$ cat src/rtl/sal_bank_ctrl.sv
// Per-bank DRAM command legality controller: bank FSM, timing counters, ready flags.
// Optional auto-precharge (RDA/WRA) is enabled by defining SAL_BANK_AUTO_PRE_EN.
module sal_bank_ctrl #(
  parameter int CNTR_WIDTH = 6,
  parameter int ROW_WIDTH  = 16,
  parameter int T_RCD      = 4,
  parameter int T_RAS      = 10,
  parameter int T_RTP      = 2,
  parameter int T_WR       = 6,
  parameter int T_RP       = 4,
  parameter int T_RFC      = 40
) (
  input  logic                 clk,
  input  logic                 rst_n,
  input  logic                 cmd_valid_i,
  input  logic [2:0]           cmd_i,
  input  logic [ROW_WIDTH-1:0] row_i,
  output logic                 act_ready_o,
  output logic                 rdwr_ready_o,
  output logic                 pre_ready_o,
  output logic                 ref_ready_o,
  output logic                 row_open_o,
  output logic [ROW_WIDTH-1:0] open_row_o,
  output logic                 err_o,
  output logic                 auto_pre_o
);

  localparam int W = CNTR_WIDTH;
  localparam logic [W-1:0] L_RCD = W'(T_RCD - 1);
  localparam logic [W-1:0] L_RAS = W'(T_RAS - 1);
  localparam logic [W-1:0] L_RTP = W'(T_RTP - 1);
  localparam logic [W-1:0] L_WR  = W'(T_WR - 1);
  localparam logic [W-1:0] L_RP  = W'(T_RP - 1);
  localparam logic [W-1:0] L_RFC = W'(T_RFC - 1);

`ifdef SAL_BANK_AUTO_PRE_EN
  localparam bit AP_EN = 1'b1;
`else
  localparam bit AP_EN = 1'b0;
`endif

  typedef enum logic [1:0] {
    S_CLOSED,
    S_OPEN,
    S_PRECH,
    S_REFR
  } state_t;

  state_t               st;
  logic [W-1:0]         rcd, ras, rtp, wr, rp, rfc;
  logic [ROW_WIDTH-1:0] row_q;
  logic                 err_q;
  logic                 ap_pend;

  logic is_act, is_rd, is_wr, is_pre, is_ref, is_rda, is_wra;
  logic idle_ok, act_ok, tmr_clr, ap_fire, rw_ok, pre_ok;
  logic legal, accept;
  logic do_act, do_rd, do_wr, do_pre, do_ref;

  function automatic logic [W-1:0] nxt(
    input logic [W-1:0] c,
    input logic         ld,
    input logic [W-1:0] t
  );
    logic [W-1:0] d;
    d = (c == '0) ? '0 : c - 1'b1;
    return ld ? ((c > t) ? c : t) : d;
  endfunction

  assign is_act = (cmd_i == 3'd0);
  assign is_rd  = (cmd_i == 3'd1);
  assign is_wr  = (cmd_i == 3'd2);
  assign is_pre = (cmd_i == 3'd3);
  assign is_ref = (cmd_i == 3'd4);
  assign is_rda = (cmd_i == 3'd5);
  assign is_wra = (cmd_i == 3'd6);

  assign idle_ok = (st == S_PRECH && rp == '0) ||
                   (st == S_REFR && rfc == '0);
  assign act_ok  = (st == S_CLOSED) || idle_ok;
  assign tmr_clr = (ras == '0) && (rtp == '0) && (wr == '0);
  // Column commands are held off in the cycle the bank precharges itself.
  assign ap_fire = (st == S_OPEN) && ap_pend && tmr_clr;
  assign rw_ok   = (st == S_OPEN) && (rcd == '0) && !ap_fire;
  assign pre_ok  = (st == S_OPEN) && tmr_clr && !ap_pend;

  always_comb begin
    legal = 1'b0;
    unique case (1'b1)
      is_act, is_ref: legal = act_ok;
      is_rd, is_wr:   legal = rw_ok;
      is_pre:         legal = pre_ok;
      is_rda, is_wra: legal = AP_EN && rw_ok;
      default:        legal = 1'b0;
    endcase
  end

  assign accept = cmd_valid_i && legal;
  assign do_act = accept && is_act;
  assign do_rd  = accept && (is_rd || is_rda);
  assign do_wr  = accept && (is_wr || is_wra);
  assign do_pre = accept && is_pre;
  assign do_ref = accept && is_ref;

  always_ff @(posedge clk or negedge rst_n) begin
    if (!rst_n) begin
      st    <= S_CLOSED;
      rcd   <= '0;
      ras   <= '0;
      rtp   <= '0;
      wr    <= '0;
      rp    <= '0;
      rfc   <= '0;
      row_q <= '0;
      err_q <= 1'b0;
    end else begin
      err_q <= cmd_valid_i && !legal;
      rcd   <= nxt(rcd, do_act, L_RCD);
      ras   <= nxt(ras, do_act, L_RAS);
      rtp   <= nxt(rtp, do_rd, L_RTP);
      wr    <= nxt(wr, do_wr, L_WR);
      rp    <= nxt(rp, do_pre || ap_fire, L_RP);
      rfc   <= nxt(rfc, do_ref, L_RFC);
      if (do_act) row_q <= row_i;
      unique case (st)
        S_OPEN: begin
          if (do_pre || ap_fire) st <= S_PRECH;
        end
        default: begin
          if (do_act)       st <= S_OPEN;
          else if (do_ref)  st <= S_REFR;
          else if (idle_ok) st <= S_CLOSED;
        end
      endcase
    end
  end

`ifdef SAL_BANK_AUTO_PRE_EN
  logic do_rwa;
  assign do_rwa = accept && (is_rda || is_wra);

  always_ff @(posedge clk or negedge rst_n) begin
    if (!rst_n)      ap_pend <= 1'b0;
    else if (ap_fire) ap_pend <= 1'b0;
    else if (do_rwa)  ap_pend <= 1'b1;
  end
`else
  assign ap_pend = 1'b0;
`endif

  assign act_ready_o  = act_ok;
  assign ref_ready_o  = act_ok;
  assign rdwr_ready_o = rw_ok;
  assign pre_ready_o  = pre_ok;
  assign row_open_o   = (st == S_OPEN);
  assign open_row_o   = row_q;
  assign err_o        = err_q;
  assign auto_pre_o   = ap_fire;

endmodule

$ cat config.mk
export PLATFORM = asap7
export DESIGN_NAME = sal_bank_ctrl
export DESIGN_NICKNAME = d
export VERILOG_FILES = /design/src/rtl/sal_bank_ctrl.sv
export SDC_FILE = /design/constraint.sdc
export NUM_CORES = 1
export LEC_CHECK = 0
export BUFFER_PORTS_ARGS = -buffer_cell BUFx2_ASAP7_75t_R
export CORE_MARGIN = 1.2
export CORE_UTILIZATION = 53
export CORNER = WC
export CTS_CLUSTER_DIAMETER = 25
export DETAILED_ROUTE_END_ITERATION = 8
export GPL_TIMING_DRIVEN = 0
export HOLD_SLACK_MARGIN = 3.0
export PLACE_DENSITY = 0.76
export SYNTH_ARGS = -nofsm -noshare
export SYNTH_HDL_FRONTEND = slang
export SYNTH_SLANG_ARGS = --single-unit
$ cat constraint.sdc
# times in ps, capacitances in fF
create_clock -name clk -period 935 [get_ports clk]
set_input_delay 140.25 -clock clk [delete_from_list [all_inputs] [get_ports clk]]
set_output_delay 140.25 -clock clk [all_outputs]
set_load 2 [all_outputs]
==> results.md <==
- Core Box Area: 80.8 µm²
- Setup tns final: 0 ps
- Warnings from Yosys: 1
- Reg power frac: slightly below 60%
- Synth Register Bits: 55
- CTS max path bufs: 2
- Hold WC Path Type: input pin to asynchronous set/reset pin
- Detailed-route via count: 3,135
- Ports: 45
- Max frequency: between 1500 and 2000 MHz
- M3 GRT Util: 13.9%
- Post-synthesis area per instance: between 0.1 and 0.15 µm²
- Cell Area, Synth: ~44 µm²
- Critical Path Sink Type: output pin
- CTS Hold Bufs: 0
- Setup crit end: pre_ready_o
- Skew-Pair Late Insertion Delay: ~87 ps
- # nets final: between 400 and 500
- Root buffer cell: BUFx2
- DRT Pass-1 Iters: 3
- WHS: 50.0 ps
- R2r endpoint: open_row_o[0]$_DFFE_PN0P_
- Crit-path slowest cell: DFFASRHQNx1
- ANT nets after route: 0
- Final Hold Fails: 0
- Largest family of logic cells by synthesized area: simple AND/OR/NAND/NOR gates
- Diodes inserted: 0
- Final Cycle Share: between 60% and 70%
- HPWL after detailed placement: 588 µm
- Pin count of the biggest net entering global routing: 31
- Congestion Overflow GR: 0
- Compound-Gate Fraction of Synth Area: a little under a fifth
- Simple-Gate Fraction of Synth Area: 26.1%
- Worst r2r path cells: 8
- Syn Inst Count: about 320
- Internal Power: approximately 0.045 mW
- Sequential element share of the synthesized area: about 47%
- Clock power share: approximately a third
- H-tree depth: 2
- Vias per inst: 6.45
- FF-to-FF setup slack: roughly 370 ps
- Resized cells post-CTS: 0
- Setup Viol. Count Final: 0
- Max Cap Viol: 0
- Leakage Power: slightly above 600 nW
- Worst-path cell chain: AND3x1 -> BUFx3 -> AND2x2 -> AND3x1 -> AND4x1 -> BUFx2
- DRC: 0
- M2 usage: between 10% and 20%
- PortBufs: 42
- CTS sink cnt: 55
- Fraction of the mapped netlist area in adder cells: 0%
- Post-route setup slack: 330 ps
- First DRT Iteration DRCs: 58
- Synth top area share: roughly 47%
- Setup bufs post-CTS: 0
- Slew @ Worst Pin: between 100 and 150 ps
- Share of power burned in combinational logic: around 8.5%
- Share of layout cells above drive strength 1: around a quarter
- Drt total wl: roughly 760 µm
- Synth-to-Final Area Change: 18.6%
- Die Height: 11.5 µm
- Starting Density: 54.6%
- Critical Path Start: ras[0]$_DFFE_PN0P_
- Worst slew margin: between 60% and 70%
- Global route hottest layer: M2
- Critical Path RT: approximately 800 ps
- Peak VDD IR: approximately 540 µV
- Crit path launch type: flip-flop
- Die Area: 133 µm²
- Gpl congestion: between 0.5 and 0.6
- Dominant cell type by area after synthesis: DFFASRHQNx1
- Setup Skew: between 10 and 15 ps
- Clock slew at reported path FFs: a little over 70 ps
- Post-layout util: ~65%
- CP delay by family, top: simple AND/OR/NAND/NOR gates
- Biggest cell delay along the critical path: between 100 and 150 ps
- Ranking of synthesized cells by area: DFFASRHQNx1 (47%), NAND2x1 (6.3%), OA21x2 (6.0%), AND3x1 (5.8%), INVx1 (4.6%)
- Die width: around 12 µm
- Crit path time final: 605 ps
- DP Worst Slack: 376 ps
- Tot GR Track Use: 7.11%
- Sw Share: between 20 and 30%
- Sw power: 0.0192 mW
- Distinct cells, synth: 32
- Stages on the worst setup path: 6
- M4 usage in global routing: under 10%
- RR Startpoint: rfc[0]$_DFFE_PN0P_
- FP Rows: 33
- First-pass GRT wire length: 1.30 mm
- WP data arrival: approximately 460 ps
- Pins over their slew limit: 0
- CP bufs+invs: 2
- Status: finished clean
- Vias in the first global route: around 2,900
- Unrepaired setup endpoints after global routing: no
- TritonCTS buffer count: 5
- Critical Path Most Common Cell: AND3x1
- Max FO, Critical Path: 7
- Crit Path Class: flip-flop to output pin
- WL/cell: about 1.6 µm
- XOR/XNOR Fraction of Synth Area: less than 1%
- CTS tree: done
- PD cells: about 1200 mW/mm²
how the worst min path moves through the flow:
stage          slack, ps              start  cells after the start            endpoint
6_report              50              rst_n                      1  rtp[3]$_DFFE_PN0P_
3_3_place_gp          86  rp[5]$_DFFE_PN0P_                      1   rp[5]$_DFFE_PN0P_
2_1_floorplan         82  rp[5]$_DFFE_PN0P_                      1   rp[5]$_DFFE_PN0P_
5_1_grt               47              rst_n                      1  rtp[2]$_DFFE_PN0P_
3_5_place_dp          88  rp[5]$_DFFE_PN0P_                      1   rp[5]$_DFFE_PN0P_
4_1_cts               51              rst_n                      1  rtp[2]$_DFFE_PN0P_
per-layer routing:
metal	vias up	wire, µm
M7	-	0
M6	0	0
M5	0	37
M4	41	52
M3	147	377
M2	1726	289
M1	1221	-
layout make-up:
cell class	instances	area [µm²]
fillers	459	28.5
flip-flops and latches	55	20.8
multi-input cells	200	20.0
repair buffers	43	3.40
tie cells	56	2.45
inverters	46	2.01
well taps	66	1.92
plain buffers	13	1.15
clock buffers	6	0.437
clock inverters	1	0.0729
power groups by stage:
stage	clock, mW	sequential, mW	combinational [mW]
floorplan	0	0.0395	0.00257
global placement	0	0.0395	0.00508
detailed placement	0	0.0395	0.00550
CTS	0.0217	0.0382	0.00550
global route	0.0229	0.0382	0.00590
finish	0.0213	0.0382	0.00552
synthesized netlist by cell type:
master	n
AND4x1	14
BUFx2	7
OR3x1	7
OAI22x1	1
NAND3x1	3
AND3x1	29
AOI21x1	12
OA211x2	2
NOR3x1	1
AND4x2	1
AO21x1	17
AND3x4	1
DFFASRHQNx1	55
TIELOx1	1
INVx1	46
AND2x2	8
AOI22x1	3
BUFx6f	2
OA21x2	26
AO22x1	1
TIEHIx1	1
XOR2x2	2
OR2x2	4
AND3x2	1
AO32x1	3
OR4x1	2
AND5x1	5
OAI21x1	9
BUFx3	4
AO221x1	2
NAND2x1	32
NOR2x1	14
state kept, by name (all words and copies together), names as in the netlist:
signal      cells
open_row_o     16
ras             6
rcd             6
rfc             6
rp              6
rtp             6
wr              6
st              2
err_o           1
metrics by stage:
stage | instance area, µm² | power (mW) | std cells
global route | 52.3 | 0.0670 | 486
global placement | 51.5 | 0.0446 | 478
floorplan | 46.5 | 0.0420 | 370
finish | 52.3 | 0.0650 | 486
CTS | 52.3 | 0.0654 | 486
detailed placement | 51.8 | 0.0450 | 479
logic make-up after synthesis:
kind of cell | after synthesis
simple gates | 122
compound gates | 76
buf+inv | 59
flops | 55
xor+xnor | 2
other cells | 2
cells in the final DEF, fill, tap and decap left out, types with 4 or more instances in the layout:
| master | count |
|---|---|
| AO21x1 | 17 |
| BUFx3 | 5 |
| BUFx2 | 54 |
| OR3x1 | 7 |
| AND5x1 | 5 |
| OR2x2 | 4 |
| DFFASRHQNx1 | 55 |
| AND4x1 | 14 |
| INVx1 | 46 |
| OA21x2 | 26 |
| AOI21x1 | 12 |
| OAI21x1 | 9 |
| NAND2x1 | 32 |
| AND2x2 | 8 |
| TIEHIx1 | 55 |
| NOR2x1 | 14 |
| AND3x1 | 29 |
No activity file was read; power rests on OpenSTA's default activity.
